`config.mk`:
```
export PLATFORM = asap7
export DESIGN_NAME = fetch_ctrl
export DESIGN_NICKNAME = d
export VERILOG_FILES = /design/src/rtl/fetch_pkg.sv /design/src/rtl/fetch_ctrl_hazard_detect.sv /design/src/rtl/fetch_ctrl.sv
export SDC_FILE = /design/constraint.sdc
export NUM_CORES = 1
export LEC_CHECK = 0
export BUFFER_PORTS_ARGS = -buffer_cell BUFx2_ASAP7_75t_R
export CAP_MARGIN = 20
export CORE_UTILIZATION = 47
export CORNER = TC
export DETAILED_ROUTE_END_ITERATION = 10
export PLACE_DENSITY = 0.81
export SYNTH_ARGS = -nofsm -noshare
export SYNTH_HDL_FRONTEND = slang
export SYNTH_SLANG_ARGS = --single-unit
export TNS_END_PERCENT = 20
```
`constraint.sdc`:
```
# times in ps, capacitances in fF
create_clock -name clk -period 420 [get_ports clk]
set_clock_uncertainty 10 [all_clocks]
set_input_delay 84 -clock clk [delete_from_list [all_inputs] [get_ports clk]]
set_output_delay 84 -clock clk [all_outputs]
set_load 2 [all_outputs]
```
`src/rtl/fetch_pkg.sv`:
```
// Shared types and limits for the fetch sequencing controller.
// State encoding, default widths and flush-length bound.
package fetch_pkg;

    localparam int ADDR_W_DEF    = 16;
    localparam int REG_AW_DEF    = 5;
    localparam int FLUSH_CYC_MAX = 3;
    localparam int CNT_W         = 2;

    typedef enum logic [1:0] {
        RUN      = 2'd0,
        LU_STALL = 2'd1,
        FLUSH    = 2'd2,
        HALT     = 2'd3
    } fstate_e;

endpackage

```
`src/rtl/fetch_ctrl_hazard_detect.sv`:
```
// Load-use hazard term between the ID instruction and a load in EX.
// Purely combinational; also shared with the forwarding unit.
module hazard_detect
    import fetch_pkg::*;
#(
    parameter int REG_AW = REG_AW_DEF
) (
    input  logic [REG_AW-1:0] id_rs_i,
    input  logic [REG_AW-1:0] id_rt_i,
    input  logic              id_uses_rt_i,
    input  logic [REG_AW-1:0] ex_rd_i,
    input  logic              ex_mem_read_i,
    output logic              lu_o
);

    logic rd_nz;
    logic rs_hit;
    logic rt_hit;

    // Register zero is never a real producer, so it cannot create a hazard.
    always_comb begin
        rd_nz  = (ex_rd_i != '0);
        rs_hit = (ex_rd_i == id_rs_i);
        rt_hit = id_uses_rt_i & (ex_rd_i == id_rt_i);
        lu_o   = ex_mem_read_i & rd_nz & (rs_hit | rt_hit);
    end

endmodule

```
`src/rtl/fetch_ctrl.sv`:
```
// Fetch sequencing FSM: load-use stall, jump/branch redirect, halt.
// Optional FETCH_CTRL_PERF_EN adds saturating stall/redirect counters.
module fetch_ctrl
    import fetch_pkg::*;
#(
    parameter int ADDR_W    = ADDR_W_DEF,
    parameter int REG_AW    = REG_AW_DEF,
    parameter int FLUSH_CYC = 1
) (
    input  logic              clk,
    input  logic              reset,
    input  logic [REG_AW-1:0] id_rs,
    input  logic [REG_AW-1:0] id_rt,
    input  logic              id_uses_rt,
    input  logic [REG_AW-1:0] ex_rd,
    input  logic              ex_mem_read,
    input  logic              jmp_req,
    input  logic [ADDR_W-1:0] jmp_target,
    input  logic              br_taken,
    input  logic [ADDR_W-1:0] br_target,
    input  logic              halt_req,
    input  logic              resume,
`ifdef FETCH_CTRL_PERF_EN
    output logic [31:0]       perf_stall_cnt,
    output logic [31:0]       perf_redirect_cnt,
`endif
    output logic              stall,
    output logic              stall_pm,
    output logic              pc_mux_sel,
    output logic [ADDR_W-1:0] jmp_loc,
    output logic              flush_if_id,
    output logic              flush_id_ex,
    output logic              halted
);

    localparam int FC = (FLUSH_CYC > FLUSH_CYC_MAX) ? FLUSH_CYC_MAX : FLUSH_CYC;
    localparam logic [CNT_W-1:0] CNT_LOAD = CNT_W'(FC - 1);
    localparam logic [CNT_W-1:0] CNT_ONE  = CNT_W'(1);

    fstate_e           state_q, state_d;
    logic [CNT_W-1:0]  cnt_q, cnt_d;
    logic              stall_pm_q;
    logic [ADDR_W-1:0] jmp_loc_q;
    logic [ADDR_W-1:0] tgt;
    logic              lu;
    logic              redir;

    hazard_detect #(.REG_AW(REG_AW)) u_hz (
        .id_rs_i       (id_rs),
        .id_rt_i       (id_rt),
        .id_uses_rt_i  (id_uses_rt),
        .ex_rd_i       (ex_rd),
        .ex_mem_read_i (ex_mem_read),
        .lu_o          (lu)
    );

    // Next state and control outputs under br > jmp > halt > lu priority.
    always_comb begin
        state_d     = state_q;
        cnt_d       = cnt_q;
        stall       = 1'b0;
        pc_mux_sel  = 1'b0;
        flush_if_id = 1'b0;
        flush_id_ex = 1'b0;
        tgt         = jmp_loc_q;
        redir       = 1'b0;
        if (br_taken) begin
            redir       = 1'b1;
            tgt         = br_target;
            flush_id_ex = 1'b1;
        end else if (jmp_req && state_q != HALT) begin
            redir = 1'b1;
            tgt   = jmp_target;
        end
        if (redir) begin
            pc_mux_sel  = 1'b1;
            flush_if_id = 1'b1;
            cnt_d       = CNT_LOAD;
            state_d     = (FC > 1) ? FLUSH : RUN;
        end else begin
            unique case (state_q)
                RUN, LU_STALL: begin
                    if (halt_req) begin
                        stall       = 1'b1;
                        flush_id_ex = 1'b1;
                        state_d     = HALT;
                    end else if (lu) begin
                        stall       = 1'b1;
                        flush_id_ex = 1'b1;
                        state_d     = LU_STALL;
                    end else begin
                        state_d = RUN;
                    end
                end
                FLUSH: begin
                    flush_if_id = 1'b1;
                    if (cnt_q <= CNT_ONE) begin
                        cnt_d   = '0;
                        state_d = RUN;
                    end else begin
                        cnt_d = cnt_q - CNT_ONE;
                    end
                end
                HALT: begin
                    stall       = 1'b1;
                    flush_id_ex = 1'b1;
                    if (resume) state_d = RUN;
                end
                default: state_d = RUN;
            endcase
        end
        // Reset forces every control low even before the first edge.
        if (!reset) begin
            stall       = 1'b0;
            pc_mux_sel  = 1'b0;
            flush_if_id = 1'b0;
            flush_id_ex = 1'b0;
        end
        jmp_loc  = pc_mux_sel ? tgt : jmp_loc_q;
        stall_pm = stall_pm_q;
        halted   = (state_q == HALT);
    end

    // State, flush countdown, replay select and held redirect address.
    always_ff @(posedge clk or negedge reset) begin
        if (!reset) begin
            state_q    <= RUN;
            cnt_q      <= '0;
            stall_pm_q <= 1'b0;
            jmp_loc_q  <= '0;
        end else begin
            state_q    <= state_d;
            cnt_q      <= cnt_d;
            stall_pm_q <= stall;
            jmp_loc_q  <= jmp_loc;
        end
    end

`ifdef FETCH_CTRL_PERF_EN
    logic [31:0] perf_stall_q;
    logic [31:0] perf_redir_q;

    // Saturating event counters for stall and redirect cycles.
    always_ff @(posedge clk or negedge reset) begin
        if (!reset) begin
            perf_stall_q <= '0;
            perf_redir_q <= '0;
        end else begin
            if (stall && perf_stall_q != '1)
                perf_stall_q <= perf_stall_q + 32'd1;
            if (pc_mux_sel && perf_redir_q != '1)
                perf_redir_q <= perf_redir_q + 32'd1;
        end
    end

    assign perf_stall_cnt    = perf_stall_q;
    assign perf_redirect_cnt = perf_redir_q;
`endif

endmodule

```
`asap7_excerpts/config.mk`:
```
# From asap7/config.mk (excerpt)
# The design's config.mk overrides what is set with ?=.
export DONT_USE_CELLS          = *x1p*_ASAP7* *xp*_ASAP7*
export DONT_USE_CELLS          += SDF* ICG*
export MIN_ROUTING_LAYER       ?= M2
export MIN_CLK_ROUTING_LAYER   ?= M4
export MAX_ROUTING_LAYER       ?= M7
```
`asap7_excerpts/tech.lef`:
```
# From asap7/lef/asap7_tech_1x_201209.lef (excerpt)
LAYER M1
  TYPE ROUTING ;
  DIRECTION VERTICAL ;
  PITCH 0.036 ;
  WIDTH 0.018 ;
END M1
LAYER M2
  TYPE ROUTING ;
  DIRECTION HORIZONTAL ;
  WIDTH 0.018 ;
  PITCH 0.045 0.036 ;
END M2
LAYER M3
  TYPE ROUTING ;
  DIRECTION VERTICAL ;
  PITCH 0.036 ;
  WIDTH 0.018 ;
END M3
LAYER M4
  TYPE ROUTING ;
  DIRECTION HORIZONTAL ;
  PITCH 0.048 ;
  WIDTH 0.024 ;
END M4
LAYER M5
  TYPE ROUTING ;
  DIRECTION VERTICAL ;
  PITCH 0.048 ;
  WIDTH 0.024 ;
END M5
LAYER M6
  TYPE ROUTING ;
  DIRECTION HORIZONTAL ;
  PITCH 0.064 ;
  WIDTH 0.032 ;
END M6
LAYER M7
  TYPE ROUTING ;
  DIRECTION VERTICAL ;
  PITCH 0.064 ;
  WIDTH 0.032 ;
  TYPE ROUTING ;
  DIRECTION VERTICAL ;
END M7
# From asap7/lef/asap7sc7p5t_28_R_1x_220121a.lef (excerpt)
SITE asap7sc7p5t
  CLASS CORE ;
  SIZE 0.054 BY 0.270 ;
END asap7sc7p5t
```
`asap7_excerpts/setRC.tcl`:
```
# From asap7/setRC.tcl (excerpt)
# Resistance in kohm and capacitance in fF, per um of wire. Final timing uses extracted values instead.
set_layer_rc -layer M2 -resistance 4.62311E-02 -capacitance 1.84542E-01
set_layer_rc -layer M3 -resistance 3.63251E-02 -capacitance 1.53955E-01
set_layer_rc -layer M4 -resistance 2.03083E-02 -capacitance 1.89434E-01
set_layer_rc -layer M5 -resistance 1.93005E-02 -capacitance 1.71593E-01
set_layer_rc -layer M6 -resistance 1.18619E-02 -capacitance 1.76146E-01
set_layer_rc -layer M7 -resistance 1.25311E-02 -capacitance 1.47030E-01
set_wire_rc -signal -resistance 3.23151E-02 -capacitance 1.73323E-01
set_wire_rc -clock -resistance 5.13971E-02 -capacitance 1.44549E-01
```
`asap7_excerpts/cells.lib`:
```
/* Excerpt of the cell library that the flow read, with its values unchanged. It holds, for a
   selection of cell families, the type with the most total area after synthesis of the first run.
   It also covers part of the worst setup path after synthesis of the first run. Delay tables are
   given for some arcs of that path, cut to the rows and columns near its slews and loads. Of an
   arc's conditions, only those that set its delay on the path are kept. Units and nominal
   conditions, the same in each file, are given once. Other cells, attributes and tables are
   omitted. */
/* asap7/lib/NLDM/asap7sc7p5t_AO_RVT_TT_nldm_211120.lib.gz */
library (asap7sc7p5t_AO_RVT_TT_nldm_211120) {
  delay_model : table_lookup;
  capacitive_load_unit (1,ff);
  leakage_power_unit : "1pW";
  time_unit : "1ps";
  voltage_unit : "1V";
  nom_temperature : 25;
  nom_voltage : 0.7;
  operating_conditions (PVT_0P7V_25C) {
    process : 1;
    temperature : 25;
    voltage : 0.7;
  }
  lu_table_template (delay_template_7x7_x1) {
    variable_1 : input_net_transition;
    variable_2 : total_output_net_capacitance;
  }
  cell (AOI21x1_ASAP7_75t_R) {
    area : 0.11664;
    leakage_power () {
      value : 126.959;
    }
    pin (Y) {
      direction : output;
      function : "(!A1 * !B) + (!A2 * !B)";
      timing () {
        related_pin : "B";
        timing_sense : negative_unate;
        timing_type : combinational;
        when : "(A1 * !A2)";
        cell_rise (delay_template_7x7_x1) {
          index_1 ("10, 20, 40");
          index_2 ("1.44, 2.88, 5.76");
          values ( \
            "14.7002, 20.4118, 31.6265", \
            "17.9231, 23.5692, 34.8207", \
            "23.2923, 30.0869, 41.5055" \
          );
        }
      }
    }
    pin (A1) {
      direction : input;
      capacitance : 1.11252;
    }
    pin (A2) {
      direction : input;
      capacitance : 0.963289;
    }
    pin (B) {
      direction : input;
      capacitance : 1.13437;
    }
  }
}
/* asap7/lib/NLDM/asap7sc7p5t_INVBUF_RVT_TT_nldm_220122.lib.gz */
library (asap7sc7p5t_INVBUF_RVT_TT_nldm_211120) {
  lu_table_template (delay_template_7x7_x1) {
    variable_1 : input_net_transition;
    variable_2 : total_output_net_capacitance;
  }
  cell (BUFx12f_ASAP7_75t_R) {
    area : 0.26244;
    pin (Y) {
      direction : output;
      function : "A";
      timing () {
        related_pin : "A";
        timing_sense : positive_unate;
        timing_type : combinational;
        cell_fall (delay_template_7x7_x1) {
          index_1 ("10, 20");
          index_2 ("5.76, 11.52");
          values ( \
            "18.1214, 20.4883", \
            "21.6225, 23.9807" \
          );
        }
      }
    }
    pin (A) {
      direction : input;
      capacitance : 2.34288;
    }
  }
  cell (INVx2_ASAP7_75t_R) {
    area : 0.05832;
    pin (Y) {
      direction : output;
      function : "!A";
      timing () {
        related_pin : "A";
        timing_sense : negative_unate;
        timing_type : combinational;
        cell_rise (delay_template_7x7_x1) {
          index_1 ("5, 10");
          index_2 ("2.88, 5.76, 11.52");
          values ( \
            "9.41474, 15.2047, 26.5584", \
            "11.1874, 16.9408, 28.3718" \
          );
        }
      }
    }
    pin (A) {
      direction : input;
      capacitance : 1.19281;
    }
  }
}
/* asap7/lib/NLDM/asap7sc7p5t_OA_RVT_TT_nldm_211120.lib.gz */
library (asap7sc7p5t_OA_RVT_TT_nldm_211120) {
  lu_table_template (delay_template_7x7_x1) {
    variable_1 : input_net_transition;
    variable_2 : total_output_net_capacitance;
  }
  cell (OA211x2_ASAP7_75t_R) {
    area : 0.11664;
    leakage_power () {
      value : 158.446;
    }
    pin (Y) {
      direction : output;
      function : "(A1 * B * C) + (A2 * B * C)";
    }
    pin (A1) {
      direction : input;
      capacitance : 0.488092;
    }
    pin (A2) {
      direction : input;
      capacitance : 0.516908;
    }
    pin (B) {
      direction : input;
      capacitance : 0.393812;
    }
    pin (C) {
      direction : input;
      capacitance : 0.404454;
    }
  }
  cell (OAI21x1_ASAP7_75t_R) {
    area : 0.11664;
    pin (Y) {
      direction : output;
      function : "(!A1 * !A2) + (!B)";
      timing () {
        related_pin : "B";
        timing_sense : negative_unate;
        timing_type : combinational;
        when : "(!A1 * A2)";
        cell_fall (delay_template_7x7_x1) {
          index_1 ("10, 20, 40, 80");
          index_2 ("1.44, 2.88, 5.76, 11.52");
          values ( \
            "11.8825, 16.1018, 24.424, 40.7615", \
            "15.0063, 19.373, 27.5656, 44.0847", \
            "19.4435, 25.0625, 34.3845, 50.7779", \
            "25.3402, 32.9824, 45.1841, 64.108" \
          );
        }
      }
    }
    pin (A1) {
      direction : input;
      capacitance : 1.1124;
    }
    pin (A2) {
      direction : input;
      capacitance : 0.952497;
    }
    pin (B) {
      direction : input;
      capacitance : 1.25069;
    }
  }
}
/* asap7/lib/NLDM/asap7sc7p5t_SEQ_RVT_TT_nldm_220123.lib */
library (asap7sc7p5t_SEQ_RVT_TT_nldm_220123) {
  cell (DFFASRHQNx1_ASAP7_75t_R) {
    area : 0.37908;
    leakage_power () {
      value : 288.555;
    }
    pin (QN) {
      direction : output;
      function : "IQN";
    }
    pin (CLK) {
      direction : input;
      capacitance : 0.462899;
    }
    pin (D) {
      direction : input;
      capacitance : 0.561679;
    }
    pin (RESETN) {
      direction : input;
      capacitance : 0.73979;
    }
    pin (SETN) {
      direction : input;
      capacitance : 1.07945;
    }
    ff (IQN,IQNN) {
      clear : "!SETN";
      clocked_on : "CLK";
      next_state : "!D";
      preset : "!RESETN";
    }
  }
}
/* asap7/lib/NLDM/asap7sc7p5t_SIMPLE_RVT_TT_nldm_211120.lib.gz */
library (asap7sc7p5t_SIMPLE_RVT_TT_nldm_211120) {
  cell (XNOR2x2_ASAP7_75t_R) {
    area : 0.16038;
    leakage_power () {
      value : 236.537;
    }
    pin (Y) {
      direction : output;
      function : "(A * B) + (!A * !B)";
    }
    pin (A) {
      direction : input;
      capacitance : 0.972655;
    }
    pin (B) {
      direction : input;
      capacitance : 0.940348;
    }
  }
}
```
The excerpt's cells in the synthesized netlist of the first run
{"cell": "DFFASRHQNx1", "count": 21, "area_um2": 7.961}
{"cell": "OA211x2", "count": 17, "area_um2": 1.983}
{"cell": "AOI21x1", "count": 16, "area_um2": 1.866}
{"cell": "XNOR2x2", "count": 10, "area_um2": 1.604}
{"cell": "BUFx12f", "count": 1, "area_um2": 0.262}
{"cell": "OAI21x1", "count": 2, "area_um2": 0.233}
{"cell": "INVx2", "count": 1, "area_um2": 0.058}
{"cell": "types not in the excerpt (18)", "count": 68, "area_um2": 5.263}
{"cell": "all cells", "count": 136, "area_um2": 19.231}

Slew, load and delay along the worst setup path after synthesis of the first run
Ideal clock, no wire load.
{"block": "synth_path_start", "kind": "input port to output port", "input_arrival_ps": 84.0}
{"cell": "INVx2", "pins": "A->Y", "edge_in_out": "fall->rise", "input_transition_ps": 0.0, "load_cap_fF": 6.23, "cell_delay_ps": 14.4, "out_arrival_ps": 98.4}
{"cell": "OAI21x1", "pins": "B->Y", "edge_in_out": "rise->fall", "input_transition_ps": 28.6, "load_cap_fF": 4.66, "cell_delay_ps": 27.2, "out_arrival_ps": 125.6}
{"cell": "NAND2x2", "pins": "B->Y", "edge_in_out": "fall->rise", "input_transition_ps": 36.6, "load_cap_fF": 8.65, "cell_delay_ps": 34.8, "out_arrival_ps": 160.4}
{"cell": "INVx4", "pins": "A->Y", "edge_in_out": "rise->fall", "input_transition_ps": 45.9, "load_cap_fF": 5.05, "cell_delay_ps": 17.0, "out_arrival_ps": 177.4}
{"cell": "BUFx12f", "pins": "A->Y", "edge_in_out": "fall->fall", "input_transition_ps": 18.9, "load_cap_fF": 5.49, "cell_delay_ps": 21.1, "out_arrival_ps": 198.5}
{"cell": "OA211x2", "pins": "B->Y", "edge_in_out": "fall->fall", "input_transition_ps": 8.5, "load_cap_fF": 1.13, "cell_delay_ps": 35.5, "out_arrival_ps": 233.9}
{"cell": "AOI21x1", "pins": "B->Y", "edge_in_out": "fall->rise", "input_transition_ps": 14.5, "load_cap_fF": 2.56, "cell_delay_ps": 20.6, "out_arrival_ps": 254.5}
{"block": "synth_path_end", "arrival_ps": 254.5, "t_required_ps": 326.0, "slack_ps": 71.5}

==> results of run 1 <==
## registers in the layout (all words and copies together) (netlist names)
register	flops
stall_pm	1
jmp_loc_q	16
cnt_q	2
state_q	2
## cell type report
type                            count  area, um^2  area share, %
Inverter                           24        1.11           4.10
Tap cell                           46        1.34           4.96
Tie cell                           21       0.919           3.40
Sequential cell                    21        7.96           29.4
Timing Repair Buffer               79        5.80           21.5
Multi-Input combinational cell     84        9.49           35.1
Clock buffer                        4       0.423           1.56
## metal layers
| metal | track usage, % | vias to the layer above | routed length, um |
|---|---|---|---|
| M7 | 0 | - | 0 |
| M6 | 0 | 0 | 0 |
| M5 | 4.03 | 0 | 36 |
| M4 | 3.36 | 43 | 52 |
| M3 | 13.8 | 114 | 173 |
| M2 | 15.2 | 823 | 139 |
| M1 | - | 628 | - |
## worst min path at each step
stage / endpoint / cells past startpoint
floorplan: jmp_loc_q[10] / 1
global placement: jmp_loc_q[8] / 1
detailed placement: jmp_loc_q[1] / 1
CTS: jmp_loc_q[2] / 1
global route: jmp_loc_q[1] / 1
finish: jmp_loc_q[1] / 1
## power breakdown
group | total, mW | switching [mW] | internal [mW]
clock network | 0.0348 | 0.0174 | 0.0173
logic | 0.0509 | 0.0253 | 0.0255
registers | 0.0594 | 0.00381 | 0.0555
total | 0.145 | 0.0466 | 0.0984
## synthesized netlist by cell type, drive strengths merged
library cell	n
NOR2	2
OA211	17
XNOR2	10
AND2	2
OAI21	2
TIEHI	1
AND3	2
OR5	1
NAND2	17
BUF	6
AO21	3
OA21	5
AOI21	16
INV	24
DFFASRHQN	21
AOI211	1
AND4	1
OR3	2
OR4	1
AND5	2
## logic make-up after synthesis
logic type	after synthesis	synth area share, %
other	1	0.227
XOR/XNOR	10	8.34
buffers and inverters	30	9.02
AO/OA/AOI/OAI	44	26.2
flip-flops	21	41.4
AND/OR/NAND/NOR	30	14.9
## stage by stage
stage	std cells	worst slack [ps]	util [%]	cell area (um^2)
after floorplan	156	71.5	-	20.1
after global placement	275	43.0	67.9	26.6
after detailed placement	275	41.4	67.9	26.6
after CTS	279	16.6	68.9	27.0
after global routing	279	6.30	68.9	27.0
final	279	17.3	68.9	27.0
==> run_results.csv, run 1 <==
group,metric,value,unit
status,run_status,"complete, no violations",
timing,timing.final.hold_violations,0,
routing,wl_per_cell,1.44,um
cts,worst_setup_hold_path_clk_slew,36,ps
timing,slew_viol_final,0,
die,core_region_area,39.2,um^2
hold_path,hold_start,"jmp_loc_q[1]",
critical_path,r2r_depth,6,
timing,fmax,2.48,GHz
synthesis,yosysUniqueCellTypes,25,
routing,firstDrtPassIters,3,
synthesis,netlist_instances,136,
global_routing,grt.overflow.total,0,
final_layout,drive_above_1_share,51.9,%
routing,wl_final,401,um
hold_path,holdCritPathClass,"reg -> reg",
cts,cts_tree,"done",
routing,drtIter0Drc,51,
synthesis,synth_sequential_area_ratio,41.4,%
cts,clockRootBuffer,"BUFx2_ASAP7_75t_R",
critical_path,endpoint,"jmp_loc[0]",
cts,cts_num_sinks,21,
final_layout,num-fill-cells,233,
placement,numPortBuffers,76,
timing,setup-violations-final,0,
final_layout,fin_nets,289,
critical_path,reg_to_reg_startpoint,"state_q[1]",
power,total_leakage_power,18.3,nW
synthesis,yosysWarningCount,1,
die,start_util,49.0,%
cts,later_pin_clock_latency_in_the_skew_report,46,ps
critical_path,rrSetupSlack,155,ps
critical_path,cp_cell_sequence,"NOR2x2 -> OAI21x1 -> NAND2x2 -> INVx4 -> OA211x2 -> AOI21x1 -> BUFx2",
cts,cts_htree_levels,1,
critical_path,cp_data_arrival_time,309,ps
placement,gp_congestion,0.516,
critical_path,max_fanout_on_critical_path,17,
synthesis,ys_ff_latch,21,
timing,totalNegativeSetupSlack,0,ps
global_routing,first_global_vias,1587,
routing,drcViolationCount,0,
final_layout,mostFrequentLayoutCell,"BUFx2_ASAP7_75t_R",
power,ir_drop,0.00208,V
timing,tcrit_tclk_final,95.9,%
critical_path,worst_path_dominant_cell_family,"flip-flops",
cts,hold_buffers,0,
final_layout,layout_common_cells,"BUFx2_ASAP7_75t_R (79), INVx1_ASAP7_75t_R (22), DFFASRHQNx1_ASAP7_75t_R (21), TIEHIx1_ASAP7_75t_R (21), OA211x2_ASAP7_75t_R (17)",
power,power,0.145,mW
final_layout,antennaDiodeCount,0,
timing,finalHoldWorstSlack,42.8,ps
routing,number_of_vias_per_cell,5.76,
critical_path,worst_path_buf_inv,2,
timing,layout_min_cycle_time,403,ps
critical_path,cp-end-kind,"output pin",
die,die_height,8.40,um
timing,worst_slew_pin_slew,107,ps
cts,cts_made_buffers,3,
critical_path,worst_path_max_delay_cell,"DFFASRHQNx1_ASAP7_75t_R",
synthesis,syn_area,19.2,um^2
critical_path,timing.critical_path.slowest_cell_delay,86,ps
critical_path,r2r-end,"jmp_loc_q[0]",
critical_path,cp-start-kind,"flip-flop",
timing,unrepaired_setup_endpoints_after_global_routing,"no",
global_routing,grt_usage,7.34,%
flow_run,max_capacitance_violation_total,0,
global_routing,grt_first_pass_wirelength,660,um
power,power_density,5360,nW/um^2
critical_path,worst-setup-path-type,"reg -> out",
cts,cts_max_path_buffers,2,
die,width_of_the_die,8.40,um
placement,place_hpwl,341,um
final_layout,layout-area-overhead-vs-synth,40.6,%
die,die_area,70.5,um^2
synthesis,post_synthesis_average_cell_area,0.141,um^2
routing,route.vias.total,1608,
timing,slew_headroom,66.4,%
cts,cts_setup_buffers,0,
die,io_pins,77,
die,row_count,23,
cts,resized_gates_after_cts,0,
routing,antenna_left,0,
critical_path,worstSetupStartpoint,"state_q[1]",
critical_path,cp.depth,7,
critical_path,crit_required,326,ps
synthesis,synthTopCellsByArea,"DFFASRHQNx1_ASAP7_75t_R (41%), OA211x2_ASAP7_75t_R (10%), AOI21x1_ASAP7_75t_R (9.7%), XNOR2x2_ASAP7_75t_R (8.3%), NAND2x1_ASAP7_75t_R (7.3%)",
synthesis,yosysTopAreaCell,"DFFASRHQNx1_ASAP7_75t_R",
synthesis,yosys.area.top_type_share,41.4,%
global_routing,grt_start_max_net_pins,35,
Note: power is estimated with default switching activity, not from simulation.
==> run 2, diff against run 1 <==
==> constraint.sdc (replaced) <==
# times in ps, capacitances in fF
create_clock -name clk -period 420 [get_ports clk]
set_clock_uncertainty 10 [all_clocks]
set_input_delay 126 -clock clk [delete_from_list [all_inputs] [get_ports clk]]
set_output_delay 126 -clock clk [all_outputs]
set_load 2 [all_outputs]
==> run 2 against run 1 <==
  * The flow now finishes with violations (negative setup slack)
  * First-iteration DRC count down 31%
  * Non-clock buffer count up 17
  * Core utilization up 7.7 points
  * Via count up 4.0%
==> run_results.csv, run 2 (synthesis results as in run 1) <==
group,metric,value,unit
status,run_status,"finished with violations",
status,failed_checks,"negative setup slack",
global_routing,grt_usage,8.15,%
die,die_height,8.40,um
critical_path,worst-setup-path-type,"in -> out",
timing,layout_min_cycle_time,447,ps
hold_path,holdCritPathClass,"reg -> reg",
timing,unrepaired_setup_endpoints_after_global_routing,"yes",
routing,wl_final,449,um
final_layout,register_with_the_most_flip_flops,"jmp_loc_q",
cts,cts_num_sinks,21,
final_layout,layout-area-overhead-vs-synth,56.3,%
critical_path,timing.critical_path.slowest_cell_delay,41,ps
die,io_pins,77,
final_layout,mostFrequentLayoutCell,"BUFx2_ASAP7_75t_R",
cts,later_pin_clock_latency_in_the_skew_report,46,ps
global_routing,grt_first_pass_wirelength,731,um
final_layout,largest_register_ffs,16,
routing,antenna_left,0,
cts,clockRootBuffer,"BUFx2_ASAP7_75t_R",
critical_path,crit_required,284,ps
flow_run,max_capacitance_violation_total,0,
critical_path,cp_cell_sequence,"BUFx12f -> XNOR2x2 -> AND5x1 -> AO21x1 -> AND5x1 -> OA21x2 -> BUFx6f",
timing,slew_viol_final,0,
die,width_of_the_die,8.40,um
cts,cts_htree_levels,1,
cts,cts_tree,"done",
critical_path,cpMostUsedCell,"AND5x1_ASAP7_75t_R",
cts,cts_made_buffers,3,
routing,number_of_vias_per_cell,5.61,
die,core_region_area,39.2,um^2
routing,drtIter0Drc,35,
timing,timing.final.hold_violations,0,
power,total_leakage_power,23.3,nW
final_layout,postLayoutCoreUtil,76.6,%
critical_path,cp_data_arrival_time,311,ps
final_layout,drive_above_1_share,56.0,%
placement,place_hpwl,344,um
cts,cts_max_path_buffers,2,
final_layout,layout_common_cells,"BUFx2_ASAP7_75t_R (55), BUFx3_ASAP7_75t_R (33), INVx1_ASAP7_75t_R (21), DFFASRHQNx1_ASAP7_75t_R (21), TIEHIx1_ASAP7_75t_R (21)",
power,power,0.151,mW
placement,numPortBuffers,76,
power,ir_drop,0.00201,V
timing,setup-violations-final,12,
critical_path,cp-end-kind,"output pin",
routing,route.vias.total,1672,
timing,fmax,2.24,GHz
routing,drcViolationCount,0,
die,row_count,23,
critical_path,worst_path_max_delay_cell,"AND5x1_ASAP7_75t_R",
critical_path,cp-start-kind,"input port",
final_layout,antennaDiodeCount,0,
cts,worst_setup_hold_path_clk_slew,35,ps
final_layout,largest_registers,"jmp_loc_q (16), cnt_q (2), state_q (2)",
critical_path,max_fanout_on_critical_path,3,
final_layout,post_layout_nonfiller_instances,298,
final_layout,fin_nets,308,
timing,slew_headroom,78.5,%
global_routing,grt.overflow.total,0,
die,start_util,49.0,%
final_layout,num-fill-cells,211,
timing,post-route-worst-setup-slack,-27.3,ps
timing,worst_slew_pin_slew,68.9,ps
timing,finalHoldWorstSlack,43.3,ps
placement,dpl.cell_count,285,
die,die_area,70.5,um^2
placement,gp_congestion,0.507,
timing,tcrit_tclk_final,106,%
placement,placement.setup.worst_slack,-43.0,ps
global_routing,first_global_vias,1698,
global_routing,grt_start_max_net_pins,35,
power,power_density,5040,nW/um^2
routing,firstDrtPassIters,2,
routing,wl_per_cell,1.51,um
## run 2: cell count changes in the layout (fill, tap and decap cells not counted), sizes merged
cell / change
BUF: +17
INV: +2
## run 2: metal layers
metal	GRT usage [%]	routed length, um
M6	0	0
M3	15.6	199
M5	4.47	41
M7	0	0
M2	16.3	143
M4	3.96	64
## run 2: power by group
part           total [mW]  internal (mW)  switching (mW)
Combinational      0.0651         0.0368          0.0283
Sequential         0.0590         0.0555         0.00348
Clock              0.0273        0.00975          0.0176
## run 2: final timing paths
path                              startpoint             to  slack [ps]  depth (start not counted)
min in group asynchronous              reset   jmp_loc_q[6]          87                          2
worst max-delay path                ex_rd[0]          stall         -27                          7
worst min-delay path            jmp_loc_q[5]   jmp_loc_q[5]          43                          1
worst min register to register  jmp_loc_q[5]   jmp_loc_q[5]          43                          1
max in group asynchronous              reset   jmp_loc_q[2]         286                          2
worst max register to register    state_q[0]  jmp_loc_q[10]         150                          8
## run 2: worst max-delay path, delay by kind of cell
kind | cells | cell delay (ps)
compound gates | 2 | 45
simple gates | 2 | 81
xor+xnor | 1 | 27
buf+inv | 2 | 31
## run 2: final cells by class
type | count | area [um^2] | area share, %
clock buffers | 4 | 0.292 | 0.970
well taps | 46 | 1.34 | 4.46
flip-flops and latches | 21 | 7.96 | 26.5
multi-input cells | 84 | 9.49 | 31.6
inverters | 24 | 1.24 | 4.12
tie cells | 21 | 0.919 | 3.06
repair buffers | 96 | 8.68 | 28.9
repair inverters | 2 | 0.131 | 0.437
## run 2: repair_timing
item                                    CTS  global route
pin swaps                                12             3
endpoints found under the setup margin   18            18
endpoints found under the hold margin     0             0
hold buffers                              0             0
setup buffers                             4             3
gates cloned                              2             0
gates resized for setup                  46             5
## run 2: per-stage QoR
stage / setup TNS (ps) / cell area, um^2
after global placement: -347 / 27.8
final: -76.7 / 30.0
after detailed placement: -365 / 27.8
after floorplan: 0 / 20.4
after CTS: -101 / 29.5
after global routing: -231 / 30.0
==> run 3, diff against run 2 <==
--- a/config.mk
+++ b/config.mk
@@ -5,11 +5,12 @@
 export SDC_FILE = /design/constraint.sdc
 export NUM_CORES = 1
 export LEC_CHECK = 0
-export BUFFER_PORTS_ARGS = -buffer_cell BUFx2_ASAP7_75t_R
+export BUFFER_PORTS_ARGS = -buffer_cell BUFx3_ASAP7_75t_R
 export CAP_MARGIN = 20
 export CORE_UTILIZATION = 47
 export CORNER = TC
 export DETAILED_ROUTE_END_ITERATION = 10
+export GPL_TIMING_DRIVEN = 0
 export PLACE_DENSITY = 0.81
 export SYNTH_ARGS = -nofsm -noshare
 export SYNTH_HDL_FRONTEND = slang
==> constraint.sdc (replaced) <==
# times in ps, capacitances in fF
create_clock -name clk -period 500 [get_ports clk]
set_clock_uncertainty 10 [all_clocks]
set_input_delay 150 -clock clk [delete_from_list [all_inputs] [get_ports clk]]
set_output_delay 150 -clock clk [all_outputs]
set_load 2 [all_outputs]
==> run 3 against run 2 <==
  * Global-route usage shrank 0.58 points
  * The flow now finishes without violations
  * Combinational power is 21% lower
  * Core utilization fell by 1.5 points
  * Final cell count decreased by 3.7%
  * Power shrank 18%
  * Routed wire length down 3.8%
  * Highest routed layer unchanged
==> run_results.csv, run 3 (synthesis results as in run 1) <==
group,metric,value,unit
critical_path,worst_path_dominant_cell_family,"simple AND/OR/NAND/NOR gates",
cts,cts_num_sinks,21,
routing,firstDrtPassIters,2,
critical_path,cpMostUsedCell,"AND5x1_ASAP7_75t_R",
cts,hold_buffers,0,
critical_path,worstSetupStartpoint,"id_rs[2]",
global_routing,grt_first_pass_wirelength,677,um
timing,unrepaired_setup_endpoints_after_global_routing,"yes",
timing,setup-violations-final,0,
critical_path,reg_to_reg_startpoint,"state_q[1]",
timing,post-route-worst-setup-slack,3.12,ps
final_layout,post-route-cell-area,29.5,um^2
critical_path,timing.critical_path.slowest_cell_delay,41,ps
power,power_density,4200,nW/um^2
final_layout,mostFrequentLayoutCell,"BUFx3_ASAP7_75t_R",
die,row_count,23,
critical_path,r2r_depth,7,
die,width_of_the_die,8.40,um
critical_path,cp_cell_sequence,"BUFx4f -> XNOR2x2 -> AND5x1 -> AO21x1 -> AND5x1 -> OA21x2 -> BUFx3",
critical_path,crit_required,340,ps
routing,wl_per_cell,1.51,um
power,power,0.124,mW
critical_path,cp_data_arrival_time,337,ps
timing,slew_headroom,76.0,%
critical_path,worst_path_buf_inv,2,
global_routing,grt.overflow.total,0,
global_routing,first_global_vias,1622,
die,io_pins,77,
critical_path,cp.depth,7,
routing,routed-wl-m4,56,um
status,run_status,"complete, no violations",
routing,route.layer.m2.wl,153,um
critical_path,cp-start-kind,"input port",
placement,placement.setup.worst_slack,-37.2,ps
routing,wl_final,432,um
placement,numPortBuffers,76,
routing,drtIter0Drc,15,
placement,gp_congestion,0.494,
critical_path,cp-end-kind,"output pin",
cts,cts_made_buffers,3,
final_layout,register_with_the_most_flip_flops,"jmp_loc_q",
routing,highest_layer,"M5",
routing,antenna_left,0,
final_layout,antennaDiodeCount,0,
routing,routed_length_on_m3,184,um
die,start_util,49.0,%
power,total_leakage_power,22.9,nW
global_routing,grt_start_max_net_pins,26,
routing,number_of_vias_per_cell,5.63,
power,ir_drop,0.00160,V
cts,cts_htree_levels,1,
die,die_area,70.5,um^2
final_layout,largest_registers,"jmp_loc_q (16), cnt_q (2), state_q (2)",
timing,fmax,2.01,GHz
timing,timing.final.hold_violations,0,
timing,slew_viol_final,0,
critical_path,max_fanout_on_critical_path,3,
timing,layout_min_cycle_time,497,ps
final_layout,layout_common_cells,"BUFx3_ASAP7_75t_R (74), INVx1_ASAP7_75t_R (22), DFFASRHQNx1_ASAP7_75t_R (21), TIEHIx1_ASAP7_75t_R (21), OA211x2_ASAP7_75t_R (17)",
timing,totalNegativeSetupSlack,0,ps
cts,cts_max_path_buffers,2,
timing,finalHoldWorstSlack,43.4,ps
cts,clockRootBuffer,"BUFx2_ASAP7_75t_R",
critical_path,worst-setup-path-type,"in -> out",
critical_path,r2r-end,"jmp_loc_q[3]",
placement,place_hpwl,360,um
critical_path,worst_path_max_delay_cell,"AND5x1_ASAP7_75t_R",
final_layout,drive_above_1_share,53.5,%
die,core_region_area,39.2,um^2
routing,drcViolationCount,0,
critical_path,rrSetupSlack,231,ps
die,die_height,8.40,um
timing,worst_slew_pin_slew,76.7,ps
final_layout,fin_nets,297,
critical_path,endpoint,"stall",
flow_run,max_capacitance_violation_total,0,
placement,placedInstanceArea,28.1,um^2
final_layout,largest_register_ffs,16,
cts,later_pin_clock_latency_in_the_skew_report,46,ps
routing,route.vias.total,1617,
timing,tcrit_tclk_final,99.4,%
cts,cts_tree,"done",
cts,worst_setup_hold_path_clk_slew,34,ps
final_layout,layout-area-overhead-vs-synth,53.2,%
global_routing,grt_usage,7.57,%
hold_path,holdCritPathClass,"reg -> reg",
-- run 3: changes by cell type in the layout (fill, tap and decap cells not counted) --
cell and delta:
BUFx2_ASAP7_75t_R -46, INVx8_ASAP7_75t_R -1, INVx2_ASAP7_75t_R -1, BUFx6f_ASAP7_75t_R -4, BUFx3_ASAP7_75t_R +41, INVx1_ASAP7_75t_R +1, INVx3_ASAP7_75t_R -1
-- run 3: worst min path at each step --
| stage | depth (start not counted) | end | from | slack [ps] |
|---|---|---|---|---|
| after floorplan | 1 | jmp_loc_q[10] | jmp_loc_q[10] | 50 |
| after global placement | 1 | jmp_loc_q[1] | jmp_loc_q[1] | 45 |
| after detailed placement | 1 | jmp_loc_q[0] | jmp_loc_q[0] | 45 |
| after CTS | 1 | jmp_loc_q[0] | jmp_loc_q[0] | 44 |
| after global routing | 1 | jmp_loc_q[0] | jmp_loc_q[0] | 45 |
| final | 1 | jmp_loc_q[15] | jmp_loc_q[15] | 43 |
-- run 3: timing repair --
action,CTS,global route
endpoints found under the setup margin,18,11
cloned,0,0
setup buffers,3,2
pin swaps,3,7
gates resized for setup,1,16
-- run 3: area by class of cell --
class                           count  area [um^2]
Inverter                           24         1.14
Multi-Input combinational cell     84         9.49
Buffer                              6        0.627
Tie cell                           21        0.919
Sequential cell                    21         7.96
Fill cell                         222         9.77
Tap cell                           46         1.34
Clock buffer                        4        0.292
Timing Repair Buffer               81         7.70
-- run 3: stage by stage --
stage | std cells | util [%]
6_report | 287 | 75.1
5_1_grt | 287 | 75.1
4_1_cts | 285 | 73.1
3_5_place_dp | 278 | 71.6
3_3_place_gp | 278 | 71.6
2_1_floorplan | 156 | -
-- run 3: worst reg2reg max path, stage by stage, from the launching register on --
cell and delay, ps:
DFFASRHQNx1_ASAP7_75t_R 88, NOR2x2_ASAP7_75t_R 24, OAI21x1_ASAP7_75t_R 19, NAND2x2_ASAP7_75t_R 21, INVx4_ASAP7_75t_R 13, BUFx3_ASAP7_75t_R 22
OA211x2_ASAP7_75t_R 36, AOI21x1_ASAP7_75t_R 17
-- run 3: power breakdown --
| group | internal, mW | switching (mW) |
|---|---|---|
| Sequential | 0.0467 | 0.00333 |
| Combinational | 0.0292 | 0.0222 |
| Clock | 0.00819 | 0.0143 |
| Total | 0.0841 | 0.0398 |
-- run 3: layer usage --
layer | up-vias | track usage, %
M5 | 0 | 3.84
M2 | 803 | 15.8
M3 | 129 | 14.4
M4 | 41 | 3.36
M7 | - | 0
M1 | 644 | -
M6 | 0 | 0
